[config.mk]
export PLATFORM = ihp-sg13g2
export DESIGN_NAME = me_block_feeder
export DESIGN_NICKNAME = d
export VERILOG_FILES = /design/src/rtl/me_block_feeder.sv
export SDC_FILE = /design/constraint.sdc
export NUM_CORES = 1
export LEC_CHECK = 0
export BUFFER_PORTS_ARGS = -buffer_cell sg13g2_buf_2
export CORE_MARGIN = 20
export CORE_UTILIZATION = 40
export DETAILED_ROUTE_END_ITERATION = 6
export GPL_ROUTABILITY_DRIVEN = 1
export PLACE_DENSITY = 0.6
export SKIP_LAST_GASP = 1
export SLEW_MARGIN = 10
export SYNTH_ARGS = -nofsm -noshare
export SYNTH_HDL_FRONTEND = slang
export SYNTH_SLANG_ARGS = --single-unit
[constraint.sdc]
create_clock -name clk -period 6.1 [get_ports clk]
set_input_delay 0.61 -clock clk [delete_from_list [all_inputs] [get_ports clk]]
set_output_delay 0.61 -clock clk [all_outputs]
set_load 0.01 [all_outputs]
[src/rtl/me_block_feeder.sv]
// Streams one macroblock (256 current + 1024 reference pixels) into Me_engine RAMs, starts the search, returns the vector.
// Optional WAIT_DONE watchdog: define ME_FEEDER_TIMEOUT_EN (limit set by TIMEOUT_CYCLES).
//
// state     | meaning
// ----------+-----------------------------------------------------
// IDLE      | waiting for start
// LOAD_CUR  | packing 256 current pixels into 32 words
// LOAD_REF  | packing 1024 reference pixels into 128 words
// GO        | one-cycle go pulse, last ref write in flight
// WAIT_DONE | waiting for Me_engine done (or watchdog)
// RESULT    | holding mv_* until mv_ready
module me_block_feeder #(
  parameter int TIMEOUT_CYCLES = 4096
) (
  input  logic        clk,
  input  logic        reset,
  input  logic        start,
  input  logic        pix_valid,
  output logic        pix_ready,
  input  logic [7:0]  pix_data,
  output logic [4:0]  address_write_cur,
  output logic [63:0] data_write_cur,
  output logic        write_enable_cur,
  output logic [6:0]  address_write_ref,
  output logic [63:0] data_write_ref,
  output logic        write_enable_ref,
  output logic        go,
  input  logic        done,
  input  logic [7:0]  m_i,
  input  logic [7:0]  m_j,
  output logic        mv_valid,
  input  logic        mv_ready,
  output logic [7:0]  mv_i,
  output logic [7:0]  mv_j,
  output logic        mv_err,
  output logic [15:0] block_count
);

  typedef enum logic [2:0] {IDLE, LOAD_CUR, LOAD_REF, GO, WAIT_DONE, RESULT} state_t;

  state_t      state, state_nxt;
  logic [2:0]  pix_cnt;
  logic [6:0]  word_cnt;
  logic [55:0] acc;
  logic        accept, word_end, cur_last, ref_last, timeout_hit;

  assign accept   = pix_valid & pix_ready;
  assign word_end = accept & (pix_cnt == 3'd7);
  assign cur_last = word_end & (state == LOAD_CUR) & (word_cnt == 7'd31);
  assign ref_last = word_end & (state == LOAD_REF) & (word_cnt == 7'd127);

`ifdef ME_FEEDER_TIMEOUT_EN
  localparam int TMR_W = $clog2(TIMEOUT_CYCLES + 1);
  logic [TMR_W-1:0] tmr;

  // Loaded in GO so WAIT_DONE lasts exactly TIMEOUT_CYCLES cycles without done.
  always_ff @(posedge clk or posedge reset) begin
    if (reset) begin
      tmr <= '0;
    end else if (state == GO) begin
      tmr <= TMR_W'(TIMEOUT_CYCLES - 1);
    end else if (state == WAIT_DONE && tmr != '0) begin
      tmr <= tmr - 1'b1;
    end
  end

  assign timeout_hit = (state == WAIT_DONE) & ~done & (tmr == '0);

  always_ff @(posedge clk or posedge reset) begin
    if (reset) begin
      mv_err <= 1'b0;
    end else if (state == WAIT_DONE) begin
      if (done) mv_err <= 1'b0;
      else if (timeout_hit) mv_err <= 1'b1;
    end
  end
`else
  assign timeout_hit = 1'b0;
  assign mv_err      = 1'b0;
`endif

  always_ff @(posedge clk or posedge reset) begin
    if (reset) state <= IDLE;
    else       state <= state_nxt;
  end

  always_comb begin
    state_nxt = state;
    pix_ready = 1'b0;
    go        = 1'b0;
    mv_valid  = 1'b0;
    case (state)
      IDLE:      if (start) state_nxt = LOAD_CUR;
      LOAD_CUR: begin
        pix_ready = 1'b1;
        if (cur_last) state_nxt = LOAD_REF;
      end
      LOAD_REF: begin
        pix_ready = 1'b1;
        if (ref_last) state_nxt = GO;
      end
      GO: begin
        go        = 1'b1;
        state_nxt = WAIT_DONE;
      end
      WAIT_DONE: if (done || timeout_hit) state_nxt = RESULT;
      RESULT: begin
        mv_valid = 1'b1;
        if (mv_ready) state_nxt = IDLE;
      end
      default:   state_nxt = IDLE;
    endcase
  end

  // Pixels shift in from the top so pixel 0 ends in the LSB byte of the word.
  always_ff @(posedge clk or posedge reset) begin
    if (reset) begin
      pix_cnt           <= '0;
      word_cnt          <= '0;
      acc               <= '0;
      address_write_cur <= '0;
      data_write_cur    <= '0;
      write_enable_cur  <= 1'b0;
      address_write_ref <= '0;
      data_write_ref    <= '0;
      write_enable_ref  <= 1'b0;
      mv_i              <= '0;
      mv_j              <= '0;
      block_count       <= '0;
    end else begin
      write_enable_cur <= 1'b0;
      write_enable_ref <= 1'b0;
      if (state == IDLE && start) begin
        pix_cnt  <= '0;
        word_cnt <= '0;
      end
      if (accept) begin
        acc     <= {pix_data, acc[55:8]};
        pix_cnt <= pix_cnt + 1'b1;
      end
      if (word_end) begin
        if (state == LOAD_CUR) begin
          data_write_cur    <= {pix_data, acc};
          address_write_cur <= word_cnt[4:0];
          write_enable_cur  <= 1'b1;
        end else begin
          data_write_ref    <= {pix_data, acc};
          address_write_ref <= word_cnt;
          write_enable_ref  <= 1'b1;
        end
        word_cnt <= cur_last ? 7'd0 : word_cnt + 1'b1;
      end
      if (state == WAIT_DONE) begin
        if (done) begin
          mv_i <= m_i;
          mv_j <= m_j;
        end else if (timeout_hit) begin
          mv_i <= '0;
          mv_j <= '0;
        end
      end
      if (mv_valid && mv_ready) block_count <= block_count + 1'b1;
    end
  end

endmodule

==> results of run 1 <==
## layer usage
metal / routed length, um / vias to the layer above / global-route usage [%]
Metal1: - / 2893 / -
Metal2: 16700 / 2473 / 15.8
Metal3: 15200 / 10 / 11.5
Metal4: 79 / 0 / 0.0425
Metal5: 0 / - / 0
## kinds of logic (layout without fill, tap and decap cells)
family	count (synthesis)	count (layout)	synth area share, %
other cells	1	1	0.0418
compound gates	24	24	1.33
xor+xnor	19	19	1.59
mux	213	213	22.2
buf+inv	41	329	2.81
flops	243	243	68.5
simple gates	62	62	3.50
## state kept, by name (all words and copies together), names as in the netlist
signal and flops:
data_write_cur 64, data_write_ref 64, acc 56, block_count 16, mv_i 8, mv_j 8, address_write_ref 7, word_cnt 7
address_write_cur 5, pix_cnt 3, state 3, write_enable_cur 1, write_enable_ref 1
## layout by cell type, fill, tap and decap left out, types with 8 or more instances in the layout
| cell | n |
|---|---|
| dfrbpq_1 | 243 |
| mux2_1 | 213 |
| buf_2 | 207 |
| buf_1 | 74 |
| buf_16 | 33 |
| o21ai_1 | 17 |
| nand2_1 | 13 |
| xnor2_1 | 12 |
| nand3_1 | 9 |
| buf_8 | 9 |
| nor2_1 | 8 |
## worst paths after layout
| kind | startpoint | to | slack, ns | cells after the start |
|---|---|---|---|---|
| worst max-delay path | pix_valid | data_write_cur[38]$_DFFE_PP0P_ | 3.74 | 9 |
| worst min-delay path | block_count[1]$_DFFE_PP0P_ | block_count[1]$_DFFE_PP0P_ | 0.30 | 1 |
| worst max register to register | state[0]$_DFFE_PP0P_ | data_write_cur[38]$_DFFE_PP0P_ | 3.80 | 9 |
| worst min register to register | block_count[1]$_DFFE_PP0P_ | block_count[1]$_DFFE_PP0P_ | 0.30 | 1 |
| max in group asynchronous | reset | data_write_cur[34]$_DFFE_PP0P_ | 3.86 | 9 |
| min in group asynchronous | reset | word_cnt[4]$_DFFE_PP0P_ | 0.73 | 2 |
## stage by stage
stage               power (uW)  hold slack [ns]  instances  cell area [sq um]
finish                    4540            0.299        891              21000
global placement          3210            0.273        849              19300
detailed placement        3230            0.293        849              19300
floorplan                 3040            0.278        603              17400
global route              4700            0.316        891              21000
CTS                       4580            0.304        891              21000
## layout make-up
type                       count  area share [%]
clock buffer                  42            8.12
tie                            1          0.0345
timing repair buffer         281            11.5
multi-input combinational    318            23.7
sequential                   243            56.6
inverter                       6           0.155
## worst max-delay path, delay by kind of cell
kind,cells,cell delay [ns]
buffers and inverters,5,1.02
muxes,1,0.21
and+or+nand+nor,3,0.67
## power by group through the flow
stage,Sequential [uW],Clock (uW),Combinational (uW)
after floorplan,2710,0,333
after global placement,2750,0,458
after detailed placement,2760,0,467
after CTS,2740,1370,469
after global routing,2770,1420,505
final,2730,1350,461
==> out/qor.log, run 1 <==
qor: outcome.status completed
qor: grt.gr_ovfl_total 0
qor: grt.grt_max_degree 9
qor: cts.ctsRootBufferMaster buf_8
qor: floorplan.design.die.area 61700 sq um
qor: power_and_ir_drop.seqPwrFrac 60.2%
qor: worst_setup_path.worst-endpoint-required 6.26 ns
qor: drt.detail_route.iter0.violations 155
qor: power_and_ir_drop.p_clk_share 29.7%
qor: power_and_ir_drop.cellLeakagePower 1.51 uW
qor: synthesis.synth_top_area_share 68.5%
qor: timing.unrepaired_setup_endpoints_after_global_routing false
qor: synthesis.post_synth_main_area_contributors dfrbpq_1 69%, mux2_1 22%, buf_8 1.4%, xnor2_1 1.0%, o21ai_1 0.89%
qor: drt.totalWireLength 32.0 mm
qor: place.dp_worst_setup_slack 3.38 ns
qor: power_and_ir_drop.power.switching_fraction 18.0%
qor: cts.clk_path_buf_depth 3
qor: power_and_ir_drop.p_per_area 216 nW/um^2
qor: grt.grt_pass1_vias 6070
qor: worst_hold_path.worst_hold_path_type reg2reg
qor: floorplan.boundaryPins 208
qor: timing.fin_crit_sh 38.7%
qor: power_and_ir_drop.comb_power_share 10.2%
qor: worst_setup_path.cp_data_arrival_time 2.52 ns
qor: power_and_ir_drop.p_switching 819 uW
qor: floorplan.floorplan_die_height 248 um
qor: synthesis.netlist-cell-type-count 30
qor: worst_setup_path.worstPathMaxFanout 8
qor: timing.setup_ws 3.74 ns
qor: power_and_ir_drop.ir_worst_vdd 1.86 mV
qor: floorplan.well_tap_count 0
qor: synthesis.yosys_warnings 1
qor: synthesis.yosysSeqAreaShare 68.5%
qor: layout.antenna_cells 0
qor: timing.fmaxAchievable 424 MHz
qor: power_and_ir_drop.p_int 3720 uW
qor: worst_setup_path.timing.setup.critical_path_class in2reg
qor: layout.multi_input_comb_area 4980 sq um
qor: cts.ctsHoldBuffers 0
qor: layout.finalNetCount 921
qor: place.weighted_congestion_reported_at_the_end_of_routability_driven_placement 0.571
qor: drt.drc_errors 0
qor: worst_setup_path.crit_path_max_incr_delay 0.30 ns
qor: timing.clock_skew 0.00585 ns
qor: cts.cts_setup_buffers 0
qor: synthesis.top_count_cell_post_synth dfrbpq_1
qor: layout.fill_cell_instance_count_of_the_final_layout 2222
qor: timing.drv_fanout 0
qor: cts.clock_sink_count 243
qor: drt.drt-wirelength-per-cell 35.9 um
qor: run.drv.max_cap_violation_count 0
qor: synthesis.dominantRegCellSynth dfrbpq_1
qor: timing.slew_headroom 75.6%
qor: worst_setup_path.critPathLaunchType primary input
qor: synthesis.synth_area_leader_cell dfrbpq_1
qor: cts.worst_setup_hold_path_clk_slew 0.03 ns
qor: synthesis.synth.net_count 633
qor: worst_setup_path.worst_path_max_delay_cell nor2_1
qor: place.portBuffers 206
qor: layout.area_delta_synth_final 21.1%
qor: floorplan.area_inside_the_core_boundary 42400 sq um
qor: floorplan.initial_core_util 41.0%
qor: worst_setup_path.critical_path.most_common_cell buf_1
qor: grt.first_pass_grt_wire_length 47.6 mm
qor: timing.finalWorstPathRequiredPeriod 2.36 ns
qor: drt.drt.antenna.violating_nets 0
qor: cts.cts_buf_count 40
qor: layout.utilization 49.6%
qor: layout.layout-drive-gt1-share 28.3%
qor: timing.worst_pin_slew 0.611 ns
qor: worst_setup_path.crit_path_end_kind flop
qor: timing.setup_viol 0
qor: drt.via_count 5376
qor: place.post-dp-hpwl 24.8 mm
qor: synthesis.synth-seq-cells 243
qor: drt.detailedRoute.firstPassIterationCount 4
qor: cts.tritoncts done
qor: synthesis.most_used_standard_cells_in_the_synthesized_netlist 243 x dfrbpq_1, 213 x mux2_1, 17 x o21ai_1, 13 x buf_2, 13 x nand2_1
qor: timing.hold_viol_final 0
qor: floorplan.floorplan.die.width 248 um
qor: worst_setup_path.crit_path_cell_trace buf_2 > nand4_1 > nand3b_1 > nor2_1 > buf_1 > buf_1 > buf_1 > buf_1 > mux2_1
qor: cts.htree_levels 3
qor: timing.drv_slew 0
qor: grt.antenna_violations_before_repair 0
qor: drt.post_drt_via_cell_ratio 6.03
qor: cts.insertion_delay 0.29 ns
qor: synthesis.synthCells 603
qor: synthesis.synthesis.area_per_instance 28.8 sq um
qor: layout.area.sequential 11900 sq um
qor: timing.fin_setup_tns 0 ns
qor: cts.cts_resized 0
qor: grt.grt_use_total 6.73%
qor: synthesis.synth.cell_area 17400 sq um
qor: floorplan.row_count 54
No activity file was read; power rests on OpenSTA's default activity.
==> inputs of run 2 (changes only) <==
--- a/config.mk
+++ b/config.mk
@@ -10,7 +10,7 @@
 export CORE_UTILIZATION = 40
 export DETAILED_ROUTE_END_ITERATION = 6
 export GPL_ROUTABILITY_DRIVEN = 1
-export PLACE_DENSITY = 0.6
+export PLACE_DENSITY = 0.62
 export SKIP_LAST_GASP = 1
 export SLEW_MARGIN = 10
 export SYNTH_ARGS = -nofsm -noshare
==> constraint.sdc (replaced) <==
create_clock -name clk -period 2.1 [get_ports clk]
set_input_delay 0.21 -clock clk [delete_from_list [all_inputs] [get_ports clk]]
set_output_delay 0.21 -clock clk [all_outputs]
set_load 0.01 [all_outputs]
==> out/qor.log, run 2 (synthesized netlist as in run 1, its figures left out) <==
qor: timing.final.hold.worst_slack 0.110 ns [-0.189 ns]
qor: power_and_ir_drop.cellLeakagePower 1.49 uW [-1.1%]
qor: drt.drt-wirelength-per-cell 35.1 um [-2.3%]
qor: drt.metal3WireLength 15.4 mm [+1.5%]
qor: timing.finalWorstPathRequiredPeriod 1.62 ns
qor: timing.fmaxAchievable 617 MHz
qor: layout.mostFrequentLayoutCell dfrbpq_1
qor: worst_hold_path.hold_path.startpoint m_i[1]
qor: grt.grt_pass1_vias 6127 [+0.94%]
qor: layout.area_delta_synth_final 22.1%
qor: power_and_ir_drop.p_clk_share 29.5% [-0.2 points]
qor: grt.grt_use_total 6.76% [+0.025 points]
qor: layout.fill_cell_instance_count_of_the_final_layout 2244 [+0.99%]
qor: worst_setup_path.rr_startpoint pix_cnt[1]$_DFFE_PP0P_
qor: place.weighted_congestion_reported_at_the_end_of_routability_driven_placement 0.551 [-3.4%]
qor: worst_setup_path.worstPathMaxFanout 8 [unchanged]
qor: drt.detailedRoute.firstPassIterationCount 4 [unchanged]
qor: layout.utilization 50.0% [+0.40 points]
qor: cts.ctsRootBufferMaster buf_8
qor: worst_setup_path.critPathLaunchType flop
qor: grt.grt_max_degree 9 [unchanged]
qor: drt.totalWireLength 31.7 mm [-0.74%]
qor: run.drv.max_cap_violation_count 0 [unchanged]
qor: worst_setup_path.worst-endpoint-required 2.27 ns [-3.99 ns]
qor: outcome.status completed
qor: cts.htree_levels 3 [unchanged]
qor: cts.insertion_delay 0.29 ns [about the same]
qor: worst_hold_path.hold_path_depth 2 [+1]
qor: floorplan.boundaryPins 208 [unchanged]
qor: floorplan.floorplan.die.width 248 um [unchanged]
qor: timing.clock_skew 0.00544 ns [-0.000410 ns]
qor: worst_setup_path.cp_data_arrival_time 1.79 ns [-0.73 ns]
qor: cts.ctsHoldBuffers 0 [unchanged]
qor: cts.cts_setup_buffers 0 [unchanged]
qor: worst_setup_path.length_in_cells_of_the_worst_reg_to_reg_path 6 [-3]
qor: grt.first_pass_grt_wire_length 47.4 mm [-0.48%]
qor: timing.drv_slew 0 [unchanged]
qor: power_and_ir_drop.ir_worst_vdd 5.49 mV [+200%]
qor: floorplan.well_tap_count 0 [unchanged]
qor: worst_hold_path.worst_hold_path.endpoint mv_i[1]$_DFFE_PP0P_
qor: cts.tritoncts done
qor: cts.cts_buf_count 40 [unchanged]
qor: timing.drv_fanout 0 [unchanged]
qor: cts.worst_setup_hold_path_clk_slew 0.02 ns [about the same]
qor: timing.unrepaired_setup_endpoints_after_global_routing false
qor: layout.layout_top_registers data_write_cur (64), data_write_ref (64), acc (56)
qor: drt.drc_errors 0 [unchanged]
qor: cts.clock_sink_count 243 [unchanged]
qor: timing.fin_crit_sh 77.2%
qor: floorplan.design.die.area 61700 sq um [unchanged]
qor: worst_setup_path.crit-reg2reg-capture data_write_ref[57]$_DFFE_PP0P_
qor: drt.metal4_wirelength 122 um [+54%]
qor: layout.layout-drive-gt1-share 29.1% [+0.78 points]
qor: layout.layout_common_cells 243 x dfrbpq_1, 214 x buf_2, 213 x mux2_1
qor: grt.gr_ovfl_total 0 [unchanged]
qor: worst_setup_path.timing.setup.critical_path_class reg2reg
qor: worst_setup_path.ff2ff_setup_slack 0.48 ns [-3.32 ns]
qor: timing.hold_viol_final 0 [unchanged]
qor: power_and_ir_drop.p_per_area 620 nW/um^2 [+190%]
qor: worst_setup_path.crit_path_end_kind flop
qor: cts.clk_path_buf_depth 3 [unchanged]
qor: grt.antenna_violations_before_repair 0 [unchanged]
qor: place.portBuffers 206 [unchanged]
qor: cts.cts_resized 0 [unchanged]
qor: timing.worst_pin_slew 0.471 ns [-0.139 ns]
qor: power_and_ir_drop.comb_power_share 10.2% [about the same]
qor: drt.drt.antenna.violating_nets 0 [unchanged]
qor: place.post-dp-hpwl 24.5 mm [-1.5%]
qor: layout.finalNetCount 935 [+1.5%]
qor: worst_hold_path.worst_hold_path_type in2reg
qor: floorplan.row_count 54 [unchanged]
qor: timing.fin_setup_tns 0 ns [unchanged]
qor: floorplan.initial_core_util 41.0% [unchanged]
qor: drt.via_count 5373 [-0.056%]
qor: timing.setup_viol 0 [unchanged]
qor: floorplan.area_inside_the_core_boundary 42400 sq um [unchanged]
qor: power_and_ir_drop.seqPwrFrac 60.3% [about the same]
qor: drt.detail_route.iter0.violations 150 [-3.2%]
qor: worst_setup_path.startpoint pix_cnt[1]$_DFFE_PP0P_
qor: power_and_ir_drop.p_switching 2340 uW [+190%]
qor: layout.antenna_cells 0 [unchanged]
qor: timing.slew_headroom 81.2% [+5.6 points]
qor: drt.post_drt_via_cell_ratio 5.94 [-1.6%]
qor: drt.wl_metal2 16.2 mm [-3.0%]
qor: power_and_ir_drop.power.switching_fraction 17.8% [-0.22 points]
qor: power_and_ir_drop.p_int 10800 uW [+190%]
qor: floorplan.floorplan_die_height 248 um [unchanged]
[run 2: cell count changes in the layout (fill, tap and decap cells not counted), sizes merged]
cell	change
buf	+14
[run 2: critical path: stages, from the launching register on]
cell and delay [ns]:
dfrbpq_1 0.23, nand4_1 0.21, nor4_1 0.43, buf_8 0.20
buf_2 0.11, buf_2 0.15, mux2_1 0.18
[run 2: metrics by stage]
stage / setup WS [ns] / std cells / area (sq um) / power, uW
2_1_floorplan: 0.613 / 603 / 17400 / 8760
3_3_place_gp: 0.481 / 863 / 19500 / 9360
3_5_place_dp: 0.427 / 863 / 19500 / 9370
4_1_cts: 0.466 / 905 / 21200 / 13300
5_1_grt: 0.289 / 905 / 21200 / 13600
6_report: 0.479 / 905 / 21200 / 13200
[run 2: power by group through the flow]
| stage | logic, uW | registers [uW] | clock network (uW) |
|---|---|---|---|
| final | 1340 | 7930 | 3880 |
| after detailed placement | 1350 | 8020 | 0 |
| after global routing | 1460 | 8050 | 4100 |
| after CTS | 1360 | 7970 | 3940 |
| after global placement | 1350 | 8010 | 0 |
| after floorplan | 968 | 7790 | 0 |
[run 2: area by class of cell]
| type | count | area (sq um) | share of cell area (%) |
|---|---|---|---|
| sequential | 243 | 11900 | 56.1 |
| inverter | 6 | 38.1 | 0.180 |
| clock buffer | 42 | 1710 | 8.06 |
| multi-input combinational | 318 | 4980 | 23.5 |
| timing repair buffer | 295 | 2580 | 12.2 |
| tie | 1 | 7.26 | 0.0342 |
[run 2: worst max-delay path by stage]
stage | end | slack, ns | cells past startpoint
2_1_floorplan | acc[0]$_DFFE_PP0P_ | 0.61 | 1
3_3_place_gp | data_write_cur[23]$_DFFE_PP0P_ | 0.48 | 7
3_5_place_dp | data_write_cur[21]$_DFFE_PP0P_ | 0.43 | 7
4_1_cts | data_write_cur[21]$_DFFE_PP0P_ | 0.47 | 6
5_1_grt | data_write_cur[21]$_DFFE_PP0P_ | 0.29 | 6
6_report | data_write_ref[57]$_DFFE_PP0P_ | 0.48 | 6
[run 2: layer usage]
metal	part of all wire (%)	vias up	global-route usage, %
Metal5	0	-	0
Metal4	0.38	0	0
Metal3	49	27	12.0
Metal2	51	2426	15.4
Metal1	-	2920	-
